==> src/rtl/dbus_arbiter_if.sv <==
// femto data-bus signal bundle shared by the masters and the arbitrated slave port.
// Bus widths come from XLEN, BUS_WIDTH and BUS_ACC_CNT; the fallbacks below apply when unset.
`ifndef XLEN
`define XLEN 32
`endif
`ifndef BUS_WIDTH
`define BUS_WIDTH 32
`endif
`ifndef BUS_ACC_CNT
`define BUS_ACC_CNT 3
`endif

interface dbus_arbiter_if;
  logic                             req;
  logic [`XLEN-1:0]                 addr;
  logic                             w_rb;
  logic [$clog2(`BUS_ACC_CNT)-1:0]  acc;
  logic [`BUS_WIDTH-1:0]            wdata;
  logic                             resp;
  logic [`BUS_WIDTH-1:0]            rdata;

  modport master (output req, addr, w_rb, acc, wdata, input resp, rdata);
  modport slave  (input req, addr, w_rb, acc, wdata, output resp, rdata);
endinterface

==> src/rtl/dbus_arbiter.sv <==
// Round-robin two-master arbiter for the femto data bus, zero-latency grant in idle.
// Optional owner timeout is compiled in with DBUS_ARB_TIMEOUT_EN.
`ifndef XLEN
`define XLEN 32
`endif
`ifndef BUS_WIDTH
`define BUS_WIDTH 32
`endif
`ifndef BUS_ACC_CNT
`define BUS_ACC_CNT 3
`endif

module dbus_arbiter #(
  parameter int unsigned TIMEOUT_CYCLES = 256
) (
  input  logic           clk,
  input  logic           rstn,
  dbus_arbiter_if.slave  m0,
  dbus_arbiter_if.slave  m1,
  dbus_arbiter_if.master s,
  output logic           arb_owner,
  output logic           arb_fault
);

  typedef enum logic [1:0] {StIdle, StOwn0, StOwn1} state_e;

  state_e state_q, state_d;
  logic   last_grant_q, last_grant_d;
  logic   sel, active, done, expire, finish;

  always_comb begin
    sel    = ~last_grant_q;
    active = 1'b0;
    case (state_q)
      StOwn0: begin
        sel    = 1'b0;
        active = 1'b1;
      end
      StOwn1: begin
        sel    = 1'b1;
        active = 1'b1;
      end
      default: begin
        active = m0.req | m1.req;
        if (m0.req && m1.req) sel = ~last_grant_q;
        else if (m0.req)      sel = 1'b0;
        else if (m1.req)      sel = 1'b1;
      end
    endcase
  end

  // Slave side follows the selected master; s_req tracks its req even after ownership is taken.
  assign s.req   = active & (sel ? m1.req : m0.req);
  assign s.addr  = sel ? m1.addr  : m0.addr;
  assign s.w_rb  = sel ? m1.w_rb  : m0.w_rb;
  assign s.acc   = sel ? m1.acc   : m0.acc;
  assign s.wdata = sel ? m1.wdata : m0.wdata;

  assign done = active & s.resp;

`ifdef DBUS_ARB_TIMEOUT_EN
  localparam int unsigned CntW = $clog2(TIMEOUT_CYCLES);
  localparam logic [CntW-1:0] CntLast = CntW'(TIMEOUT_CYCLES - 1);

  logic [CntW-1:0] cnt_q, cnt_d;
  logic            owning;

  assign owning = (state_q != StIdle);
  assign expire = owning & ~s.resp & (cnt_q == CntLast);

  always_comb begin
    cnt_d = '0;
    if (owning && !s.resp && !expire) cnt_d = cnt_q + 1'b1;
  end

  always_ff @(posedge clk) begin
    if (!rstn) cnt_q <= '0;
    else       cnt_q <= cnt_d;
  end
`else
  logic unused_timeout_cfg;
  assign unused_timeout_cfg = ^TIMEOUT_CYCLES;
  assign expire = 1'b0;
`endif

  assign finish    = done | expire;
  assign m0.resp   = finish & ~sel;
  assign m1.resp   = finish & sel;
  // A forced completion returns zero data rather than whatever the hung slave drives.
  assign m0.rdata  = expire ? '0 : s.rdata;
  assign m1.rdata  = expire ? '0 : s.rdata;
  assign arb_owner = sel;
  assign arb_fault = expire;

  always_comb begin
    state_d      = state_q;
    last_grant_d = last_grant_q;
    if (finish) begin
      state_d      = StIdle;
      last_grant_d = sel;
    end else if (state_q == StIdle && active) begin
      state_d = sel ? StOwn1 : StOwn0;
    end
  end

  always_ff @(posedge clk) begin
    if (!rstn) begin
      state_q      <= StIdle;
      last_grant_q <= 1'b1;
    end else begin
      state_q      <= state_d;
      last_grant_q <= last_grant_d;
    end
  end

endmodule

==> src/flat_wrapper.sv <==
// flat-port wrapper written by rule: the top's interface ports become plain ports
module dbus_arbiter_flat 
#(
  parameter int unsigned TIMEOUT_CYCLES = 256
)
  (clk, rstn, arb_owner, arb_fault, m0_req, m0_addr, m0_w_rb, m0_acc, m0_wdata, m0_resp, m0_rdata, m1_req, m1_addr, m1_w_rb, m1_acc, m1_wdata, m1_resp, m1_rdata, s_req, s_addr, s_w_rb, s_acc, s_wdata, s_resp, s_rdata);
  dbus_arbiter_if m0_i ();
  dbus_arbiter_if m1_i ();
  dbus_arbiter_if s_i ();
  input  logic clk;
  input  logic rstn;
  output logic arb_owner;
  output logic arb_fault;
  input wire logic [$bits(m0_i.req)-1:0] m0_req;
  input wire logic [$bits(m0_i.addr)-1:0] m0_addr;
  input wire logic [$bits(m0_i.w_rb)-1:0] m0_w_rb;
  input wire logic [$bits(m0_i.acc)-1:0] m0_acc;
  input wire logic [$bits(m0_i.wdata)-1:0] m0_wdata;
  output wire logic [$bits(m0_i.resp)-1:0] m0_resp;
  output wire logic [$bits(m0_i.rdata)-1:0] m0_rdata;
  input wire logic [$bits(m1_i.req)-1:0] m1_req;
  input wire logic [$bits(m1_i.addr)-1:0] m1_addr;
  input wire logic [$bits(m1_i.w_rb)-1:0] m1_w_rb;
  input wire logic [$bits(m1_i.acc)-1:0] m1_acc;
  input wire logic [$bits(m1_i.wdata)-1:0] m1_wdata;
  output wire logic [$bits(m1_i.resp)-1:0] m1_resp;
  output wire logic [$bits(m1_i.rdata)-1:0] m1_rdata;
  output wire logic [$bits(s_i.req)-1:0] s_req;
  output wire logic [$bits(s_i.addr)-1:0] s_addr;
  output wire logic [$bits(s_i.w_rb)-1:0] s_w_rb;
  output wire logic [$bits(s_i.acc)-1:0] s_acc;
  output wire logic [$bits(s_i.wdata)-1:0] s_wdata;
  input wire logic [$bits(s_i.resp)-1:0] s_resp;
  input wire logic [$bits(s_i.rdata)-1:0] s_rdata;
  assign m0_i.req = m0_req;
  assign m0_i.addr = m0_addr;
  assign m0_i.w_rb = m0_w_rb;
  assign m0_i.acc = m0_acc;
  assign m0_i.wdata = m0_wdata;
  assign m0_resp = m0_i.resp;
  assign m0_rdata = m0_i.rdata;
  assign m1_i.req = m1_req;
  assign m1_i.addr = m1_addr;
  assign m1_i.w_rb = m1_w_rb;
  assign m1_i.acc = m1_acc;
  assign m1_i.wdata = m1_wdata;
  assign m1_resp = m1_i.resp;
  assign m1_rdata = m1_i.rdata;
  assign s_req = s_i.req;
  assign s_addr = s_i.addr;
  assign s_w_rb = s_i.w_rb;
  assign s_acc = s_i.acc;
  assign s_wdata = s_i.wdata;
  assign s_i.resp = s_resp;
  assign s_i.rdata = s_rdata;
  dbus_arbiter #(.TIMEOUT_CYCLES(TIMEOUT_CYCLES)) u_core (.clk(clk), .rstn(rstn), .m0(m0_i), .m1(m1_i), .s(s_i), .arb_owner(arb_owner), .arb_fault(arb_fault));
endmodule
==> config.mk <==
export PLATFORM = asap7
export DESIGN_NAME = dbus_arbiter_flat
export DESIGN_NICKNAME = d
export VERILOG_FILES = /design/src/rtl/dbus_arbiter_if.sv /design/src/rtl/dbus_arbiter.sv /design/src/flat_wrapper.sv
export SDC_FILE = /design/constraint.sdc
export NUM_CORES = 1
export LEC_CHECK = 0
export ABC_AREA = 1
export ABC_CLOCK_PERIOD_IN_PS = 440
export BUFFER_PORTS_ARGS = -buffer_cell BUFx4_ASAP7_75t_R
export CAP_MARGIN = 20
export CORE_MARGIN = 1.2
export CORE_UTILIZATION = 37
export CORNER = TC
export CTS_CLUSTER_SIZE = 40
export DETAILED_ROUTE_END_ITERATION = 8
export GPL_TIMING_DRIVEN = 0
export PLACE_DENSITY = 0.91
export SYNTH_ARGS = -nofsm -noshare
export SYNTH_HDL_FRONTEND = slang
export SYNTH_SLANG_ARGS = --single-unit
==> constraint.sdc <==
# times in ps, capacitances in fF
create_clock -name clk -period 440 [get_ports clk]
set_input_delay 22 -clock clk [delete_from_list [all_inputs] [get_ports clk]]
set_output_delay 22 -clock clk [all_outputs]
set_load 0.5 [all_outputs]
==> results of run 1 <==
[cells in the mapped netlist]
cell | count | area share
INVx2 | 1 | 0.0020
NAND2x2 | 10 | 0.049
INVx1 | 10 | 0.015
NOR2x1 | 7 | 0.021
AOI21x1 | 5 | 0.020
TIELOx1 | 1 | 0.0015
XOR2x2 | 1 | 0.0054
OAI21x1 | 3 | 0.012
DFFHQNx1 | 3 | 0.029
BUFx6f | 5 | 0.025
NAND3x1 | 1 | 0.0054
BUFx2 | 69 | 0.17
BUFx12f | 6 | 0.053
NAND2x1 | 200 | 0.59
NOR3x1 | 1 | 0.0054
[state kept, by name, indices dropped and copies added, names as in the netlist]
signal and cells:
u_core.state_q 2, u_core.last_grant_q 1
[cells by family (layout without fill, tap and decap cells)]
kind of cell    after synthesis  count (layout)  share of synthesized area
flops                         3               3                    0.02943
buf+inv                      91             368                     0.2634
xor+xnor                      1               1                   0.005395
simple gates                219             219                     0.6690
compound gates                8               8                    0.03139
other cells                   1               1                   0.001471
[layout make-up]
class                   instances  area share
plain buffers                  80      0.1227
clock buffers                   4    0.004880
inverters                      11    0.008297
multi-input cells             228      0.3511
flip-flops and latches          3     0.01464
well taps                      64     0.03123
tie cells                       1   0.0007321
repair buffers                273      0.4663
[worst register-to-register path, stage by stage (launching register included)]
cell,delay [ps]
DFFHQNx1,72
INVx1,26
NOR2x1,16
NOR2x1,19
AOI21x1,17
BUFx6f,30
NAND2x1,20
NAND2x1,14
[through the flow]
step,hold slack (ps),util,total power (µW)
global route,21.48,0.7761,269.5
global placement,57.08,0.7723,244.1
floorplan,32.20,-,126.2
CTS,20.28,0.7761,260.5
finish,20.51,0.7761,257.6
detailed placement,57.98,0.7723,246.5
[power by group]
part | internal (µW) | switching, µW | leakage, µW
clock network | 9.05 | 4.34 | 0.000273
registers | 9.33 | 1.03 | 0.000671
logic | 141 | 92.8 | 0.0549
[layout by cell type (no fill, tap or decap), drive strengths merged]
cell / synthesis / routed
BUF: 80 / 357
NAND2: 210 / 210
INV: 11 / 11
NOR2: 7 / 7
AOI21: 5 / 5
OAI21: 3 / 3
DFFHQN: 3 / 3
XOR2: 1 / 1
NOR3: 1 / 1
NAND3: 1 / 1
TIELO: 1 / 1
[routing by layer]
| layer | vias up | global-route usage | share of wire |
|---|---|---|---|
| M2 | 1574 | 0.1864 | 0.25 |
| M5 | 0 | 0.08646 | 0.16 |
| M4 | 198 | 0.07683 | 0.17 |
| M3 | 365 | 0.2144 | 0.41 |
| M6 | 0 | 0 | 0 |
| M7 | - | 0 | 0 |
| M1 | 1439 | - | - |
[worst min-delay path by stage]
stage                                     end  cells past startpoint  slack (ps)  startpoint
final                     u_core.last_grant_q                      4          21        rstn
after global routing      u_core.last_grant_q                      4          21        rstn
after CTS                 u_core.last_grant_q                      4          20        rstn
after detailed placement  u_core.last_grant_q                      4          58        rstn
after global placement    u_core.last_grant_q                      4          57        rstn
after floorplan           u_core.last_grant_q                      3          32        rstn
==> results.yml, run 1 <==
clock_network:
  path_clk_slew_ps: 10
  h-tree-depth: 1
  hold_buffers: 0
  ctsResizeCount: 0
  root_buffer: "BUFx2"
  postCtsSetupBuffers: 0
  cts_tree: "done"
  clock-sinks: 3
  clock_path_buffers: 2
  cts_buffers: 3
  clkLatencyLatePin_ps: 34
place:
  post-dp-hpwl_mm: 1.194
  routabilityCongestion: 0.5583
  dpl.cell_count: 660
  place_area_um2: 59.46
  post-place-ws_ps: 146.7
  io_buffer_count: 273
synth:
  avgSynthCellArea_um2: 0.09204
  ys_seq_area_frac: 0.02943
  ys_types: 15
  ys_seq_elements: 3
  synth_warnings: 1
  synth_nets: 494
  syn_area_um2: 29.73
  postSynthCellCount: 323
sta:
  fin_skew_ps: 1.700
  slew_violations: 0
  worstMarginPinSlew_ps: 58.59
  setup_tns_ps: 0
  fin_crit_sh: 0.7553
  setup-violations-final: 0
  period_minus_slack_ps: 332.3
  rsz0062_at_grt: "no"
  clock.fmax_ghz: 3.009
  relSlewSlack: 0.8169
  worst_slack_ps: 107.7
  finalHoldViolCount: 0
routing:
  wl_m4_um: 217
  drt-pass1-iter-count: 3
  route.vias.total: 3576
  drt_iter0_drc: 34
  via_per_inst: 5.386
  drc_errors: 0
  wl_m3_um: 515
  detail-route-antenna-nets: 0
  m2Wirelength_um: 317
  routed_wl_mm: 1.258
  avgRoutedWirePerCell_um: 1.895
power_and_ir_drop:
  vdd_drop_max_v: 0.001267
  powerDensity_nw_per_um2: 4312
  leakage_uw: 0.05586
final_layout:
  final_nets: 772
  n_fill_cell: 430
  register_area_um2: 0.8748
  multi_input_area_um2: 20.98
  fin_cells: 664
  diodes: 0
  area_delta_synth_final_pct: 101.0
  drive_gt1_frac: 0.6150
  final_cell_area_um2: 59.75
global_route:
  grt_overflow_total: 0
  track_usage: 0.1138
  grt_pass1_wl_mm: 1.847
  grt_pass1_vias: 3850
  grt_start_max_net_pins: 11
worst_setup_path:
  worstPathCellList: "INVx2 -> NOR2x1 -> INVx1 -> OAI21x1 -> BUFx6f -> BUFx6f -> NAND2x1 -> NAND2x2 -> BUFx4"
  critPathLaunch: "u_core.state_q[1]"
  path_class: "reg -> out"
  crit_cells: 9
  startpoint_type: "register"
  cp_common_cell: "BUFx6f"
  worst_setup_path_end_kind: "primary output"
  r2r_setup_slack_ps: 214
  arrival_ps: 310
  path_buf_inv: 5
  max_stage_delay_ps: 69
  slowest_stage: "DFFHQNx1"
  cp_max_fo: 10
  reg2reg_depth: 7
  crit_required_ps: 418
  cp-endpoint: "s_addr[13]"
  critPathTopFamily: "buffers and inverters"
  r2r-end: "u_core.last_grant_q"
  r2r_start: "u_core.state_q[0]"
floorplanning:
  io_pins: 307
  fp.dieW_um: 11.36
  coreArea_um2: 76.98
  dieArea_um2: 129.1
  initial_core_util: 0.3862
  num_rows: 32
  die_h_um: 11.36
status:
  status: "complete, no violations"
job:
  cap_violations: 0
worst_hold_path:
  hold_path.class: "in -> reg"
(Power assumes the default switching activity.)
==> inputs of run 2 (changes only) <==
--- a/config.mk
+++ b/config.mk
@@ -6,16 +6,16 @@
 export NUM_CORES = 1
 export LEC_CHECK = 0
 export ABC_AREA = 1
-export ABC_CLOCK_PERIOD_IN_PS = 440
+export ABC_CLOCK_PERIOD_IN_PS = 300
 export BUFFER_PORTS_ARGS = -buffer_cell BUFx4_ASAP7_75t_R
 export CAP_MARGIN = 20
 export CORE_MARGIN = 1.2
-export CORE_UTILIZATION = 37
+export CORE_UTILIZATION = 31
 export CORNER = TC
 export CTS_CLUSTER_SIZE = 40
 export DETAILED_ROUTE_END_ITERATION = 8
 export GPL_TIMING_DRIVEN = 0
-export PLACE_DENSITY = 0.91
+export PLACE_DENSITY = 0.82
 export SYNTH_ARGS = -nofsm -noshare
 export SYNTH_HDL_FRONTEND = slang
 export SYNTH_SLANG_ARGS = --single-unit
==> constraint.sdc (replaced) <==
# times in ps, capacitances in fF
create_clock -name clk -period 300 [get_ports clk]
set_input_delay 15 -clock clk [delete_from_list [all_inputs] [get_ports clk]]
set_output_delay 15 -clock clk [all_outputs]
set_load 0.5 [all_outputs]
==> results.yml, run 2 (synthesis gave the netlist of run 1 again) <==
status:
  status: "complete, no violations"
final_layout:
  final_nets: 787
  top_register: "u_core.state_q"
  final_cell_mix: "273 x BUFx4, 186 x NAND2x1, 69 x BUFx2"
  diodes: 0
  final_common_cell: "BUFx4"
  fin_cells: 685
  area_delta_synth_final_pct: 110.8
  largest_reg_flops: 2
  largestRegisters: "u_core.state_q x2, u_core.last_grant_q x1"
  drive_gt1_frac: 0.6488
clock_network:
  clock-sinks: 3
  cts_buffers: 3
  clock_path_buffers: 2
  clkLatencyLatePin_ps: 35
  hold_buffers: 0
  h-tree-depth: 1
  path_clk_slew_ps: 10
  cts_tree: "done"
  root_buffer: "BUFx2"
power_and_ir_drop:
  powerDensity_nw_per_um2: 6472
  vdd_drop_max_v: 0.001735
  leakage_uw: 0.05992
  switching_share: 0.3757
  clkPwrFrac: 0.048
  intPower_uw: 253.2
  power_frac_comb: 0.915
  switchingPower_uw: 152.4
  power_uw: 405.7
  pwr-share-seq: 0.036
sta:
  slew_violations: 0
  worstMarginPinSlew_ps: 51.76
  setup-violations-final: 0
  finalHoldViolCount: 0
  clock.fmax_ghz: 3.371
  period_minus_slack_ps: 296.7
  fin_skew_ps: 1.350
  holdWs_ps: 15.08
  fin_crit_sh: 0.9889
  rsz0062_at_grt: "yes"
  relSlewSlack: 0.8383
routing:
  route.vias.total: 3628
  avgRoutedWirePerCell_um: 1.832
  wl_m4_um: 166
  detail-route-antenna-nets: 0
  via_per_inst: 5.296
  drt-pass1-iter-count: 2
  drt_iter0_drc: 34
  drc_errors: 0
  routed_wl_mm: 1.255
  m2Wirelength_um: 363
  wl_m3_um: 502
worst_setup_path:
  startpoint_type: "register"
  path_class: "reg -> out"
  r2r-end: "u_core.last_grant_q"
  worstPathCellList: "INVx2 -> NOR2x1 -> NOR2x1 -> AOI21x1 -> BUFx6f -> BUFx4 -> NAND2x1 -> NAND2x2 -> BUFx4"
  cp-endpoint: "s_addr[14]"
  r2r_start: "u_core.state_q[0]"
  max_stage_delay_ps: 67
  reg2reg_depth: 9
  path_buf_inv: 4
  arrival_ps: 282
  crit_cells: 9
  crit_required_ps: 285
  cp_max_fo: 6
  r2r_setup_slack_ps: 71
  worst_setup_path_end_kind: "primary output"
  slowest_stage: "DFFHQNx1"
  critPathLaunch: "u_core.state_q[0]"
  critPathTopFamily: "buffers and inverters"
global_route:
  grt_pass1_wl_mm: 1.862
  grt_start_max_net_pins: 11
  track_usage: 0.09706
  grt_pass1_vias: 3703
  grt_overflow_total: 0
place:
  io_buffer_count: 273
  routabilityCongestion: 0.5447
  dpl.cell_count: 666
  post-dp-hpwl_mm: 1.143
floorplanning:
  num_rows: 35
  io_pins: 307
  coreArea_um2: 91.85
  die_h_um: 12.19
  fp.dieW_um: 12.19
  initial_core_util: 0.3237
  dieArea_um2: 148.6
worst_hold_path:
  hold_path.class: "in -> reg"
job:
  cap_violations: 0
[run 2: changes by cell type in the layout (fill, tap and decap cells not counted), sizes merged]
cell,previous run,this run
BUF,357,372
[run 2: repair_timing]
item / in CTS / in global routing
setup buffers: 5 / 10
resized for setup: 1 / 27
endpoints found under the setup margin: 68 / 69
pin swaps: 0 / 7
cloned: 0 / 2
[run 2: final cells by class]
class	instances	area [µm²]
timing repair buffer	290	29.90
fill	541	29.17
multi-input combinational	228	21.80
buffer	78	7.217
tap	70	2.041
sequential	3	0.8748
inverter	11	0.5103
clock buffer	4	0.2916
tie	1	0.04374
[run 2: worst min-delay path by stage]
stage          depth (start not counted)  slack, ps                  end  start
2_1_floorplan                          3         25  u_core.last_grant_q   rstn
3_3_place_gp                           4         50  u_core.last_grant_q   rstn
3_5_place_dp                           4         51  u_core.last_grant_q   rstn
4_1_cts                                4         15  u_core.last_grant_q   rstn
5_1_grt                                4         16  u_core.last_grant_q   rstn
6_report                               4         15  u_core.last_grant_q   rstn
[run 2: power by group through the flow]
stage	Sequential, µW	Combinational, µW	Clock (µW)
2_1_floorplan	15.3	170	0
3_3_place_gp	15.5	344	0
3_5_place_dp	15.5	346	0
4_1_cts	14.7	352	19.7
5_1_grt	14.9	389	20.5
6_report	14.8	371	19.5
[run 2: metrics by stage]
stage,util,setup TNS [ps],area [µm²],setup WS [ps]
6_report,0.6824,0,62.68,3.344
2_1_floorplan,-,0,29.73,62.50
3_5_place_dp,0.6492,0,59.63,14.88
4_1_cts,0.6573,0,60.38,0.1990
3_3_place_gp,0.6492,0,59.63,16.84
5_1_grt,0.6824,-240.4,62.68,-8.290
[run 2: routing by layer]
layer,up-vias,share of wire,track usage
M1,1469,-,-
M2,1603,0.29,0.1742
M3,353,0.40,0.1716
M4,203,0.13,0.05561
M5,0,0.18,0.08226
M6,0,0,0
M7,-,0,0
[run 2: worst reg2reg max path, stage delays in order (launching register included)]
cell and delay (ps):
DFFHQNx1 68, INVx2 16, NOR2x1 14, NOR2x1 17, AOI21x1 17, BUFx6f 23, BUFx6f 21, BUFx3 20
NAND2x2 9, NAND2x1 11
==> inputs of run 3 (changes only) <==
==> constraint.sdc (replaced) <==
# times in ps, capacitances in fF
create_clock -name clk -period 300 [get_ports clk]
set_input_delay 30 -clock clk [delete_from_list [all_inputs] [get_ports clk]]
set_output_delay 30 -clock clk [all_outputs]
set_load 0.5 [all_outputs]
==> results.yml, run 3 (synthesis gave the netlist of run 1 again) <==
global_route:
  grt_pass1_wl_mm: 1.916
  grt_start_max_net_pins: 11
  track_usage: 0.09999
  grt_overflow_total: 0
  grt_pass1_vias: 3779
sta:
  relSlewSlack: 0.8691
  finalHoldViolCount: 0
  period_minus_slack_ps: 301.3
  setup-violations-final: 2
  worst_slack_ps: -1.288
  worstMarginPinSlew_ps: 41.88
  slew_violations: 0
  fin_crit_sh: 1.004
  holdWs_ps: 30.07
  rsz0062_at_grt: "yes"
  fin_skew_ps: 1.343
  clock.fmax_ghz: 3.319
final_layout:
  final_cell_area_um2: 65.62
  postLayoutCoreUtil: 0.7144
  top_register: "u_core.state_q"
  final_nets: 795
  drive_gt1_frac: 0.6693
  final_cell_mix: "250 x BUFx4, 178 x NAND2x1, 69 x BUFx2"
  final_common_cell: "BUFx4"
  n_fill_cell: 494
  largest_reg_flops: 2
  diodes: 0
  largestRegisters: "u_core.state_q x2, u_core.last_grant_q x1"
  area_delta_synth_final_pct: 120.7
power_and_ir_drop:
  switching_share: 0.3728
  leakage_uw: 0.06459
  powerDensity_nw_per_um2: 6743
  vdd_drop_max_v: 0.002240
  switchingPower_uw: 165.0
  pwr-share-seq: 0.033
  intPower_uw: 277.5
  power_frac_comb: 0.923
  clkPwrFrac: 0.044
worst_setup_path:
  slowest_stage: "DFFHQNx1"
  r2r_start: "u_core.state_q[1]"
  startpoint_type: "register"
  max_stage_delay_ps: 58
  worstPathCellList: "BUFx3 -> NOR2x1 -> NOR2x1 -> AOI21x1 -> BUFx6f -> BUFx12f -> NAND2x1 -> NAND2x1 -> BUFx4"
  critPathTopFamily: "buffers and inverters"
  critPathLaunch: "u_core.state_q[1]"
  arrival_ps: 271
  crit_required_ps: 270
  path_class: "reg -> out"
  cp_max_fo: 10
  path_buf_inv: 4
  worst_setup_path_end_kind: "primary output"
clock_network:
  h-tree-depth: 1
  path_clk_slew_ps: 10
  clkLatencyLatePin_ps: 35
  clock-sinks: 3
  clock_path_buffers: 2
  root_buffer: "BUFx2"
  cts_tree: "done"
  cts_buffers: 3
routing:
  m2Wirelength_um: 392
  via_per_inst: 5.266
  drt_iter0_drc: 9
  drc_errors: 0
  wl_m4_um: 163
  routed_wl_mm: 1.314
  route.vias.total: 3649
  drt-pass1-iter-count: 2
  detail-route-antenna-nets: 0
  avgRoutedWirePerCell_um: 1.896
  wl_m3_um: 535
floorplanning:
  dieArea_um2: 148.6
  num_rows: 35
  coreArea_um2: 91.85
  initial_core_util: 0.3237
  fp.dieW_um: 12.19
  die_h_um: 12.19
  io_pins: 307
status:
  failed_checks: "negative setup slack"
  status: "complete, but fails checks"
place:
  io_buffer_count: 273
  post-dp-hpwl_mm: 1.143
  place_area_um2: 59.63
  routabilityCongestion: 0.5447
  post-place-ws_ps: -0.1174
worst_hold_path:
  min_from: "rstn"
  hold_path.class: "in -> reg"
job:
  cap_violations: 0
-- run 3: cell types whose count changed in the layout (fill, tap and decap cells not counted), moves of 6 or more --
cell / delta
BUFx4: -23
BUFx4f: +14
BUFx6f: +10
NAND2x1: -8
NAND2x2: +8
BUFx12f: +6
-- run 3: path summary, 6_finish.rpt --
check / slack, ps / to / depth (start not counted)
hold / removal: 30 / u_core.last_grant_q / 4
setup reg to reg: 76 / u_core.last_grant_q / 8
hold reg to reg: 72 / u_core.last_grant_q / 3
setup / recovery: -1 / s_addr[31] / 9
-- run 3: timing repair --
action,CTS,global route
hold buffers,0,0
endpoints found under the hold margin,0,0
cloned,3,4
resized for setup,24,68
pin swaps,5,11
setup endpoints to repair,70,69
setup buffers,12,4
-- run 3: cell type report --
cell class                      instances  area [µm²]  area share
Tap cell                               70       2.041     0.03110
Sequential cell                         3      0.8748     0.01333
Clock buffer                            4      0.2916    0.004443
Tie cell                                1     0.04374   0.0006665
Timing Repair Buffer                  296       31.43      0.4790
Inverter                               11      0.5249    0.007998
Multi-Input combinational cell        228       22.32      0.3401
Buffer                                 80       8.092      0.1233
-- run 3: metal layers --
layer | vias up | GRT usage | part of all wire
M4 | 201 | 0.05721 | 0.12
M2 | 1622 | 0.1775 | 0.30
M7 | - | 0 | 0
M3 | 341 | 0.1808 | 0.41
M1 | 1485 | - | -
M6 | 0 | 0 | 0
M5 | 0 | 0.08171 | 0.17
-- run 3: tightest hold or removal path, cell delays in order --
cell and delay, ps:
BUFx4 20, INVx1 9, AOI21x1 9, NAND2x1 9
-- run 3: power by group through the flow --
stage | registers, µW | clock network, µW | logic [µW]
2_1_floorplan | 15.3 | 0 | 170
3_3_place_gp | 15.5 | 0 | 344
3_5_place_dp | 15.5 | 0 | 346
4_1_cts | 14.4 | 19.7 | 374
5_1_grt | 14.5 | 20.5 | 426
6_report | 14.4 | 19.7 | 408
-- run 3: through the flow --
step | setup TNS [ps] | power [µW] | cells
CTS | -69.39 | 407.7 | 685
global placement | 0 | 359.0 | 666
detailed placement | -0.1174 | 361.2 | 666
floorplan | 0 | 185.1 | 323
finish | -1.592 | 442.5 | 693
global route | -620.5 | 461.2 | 693
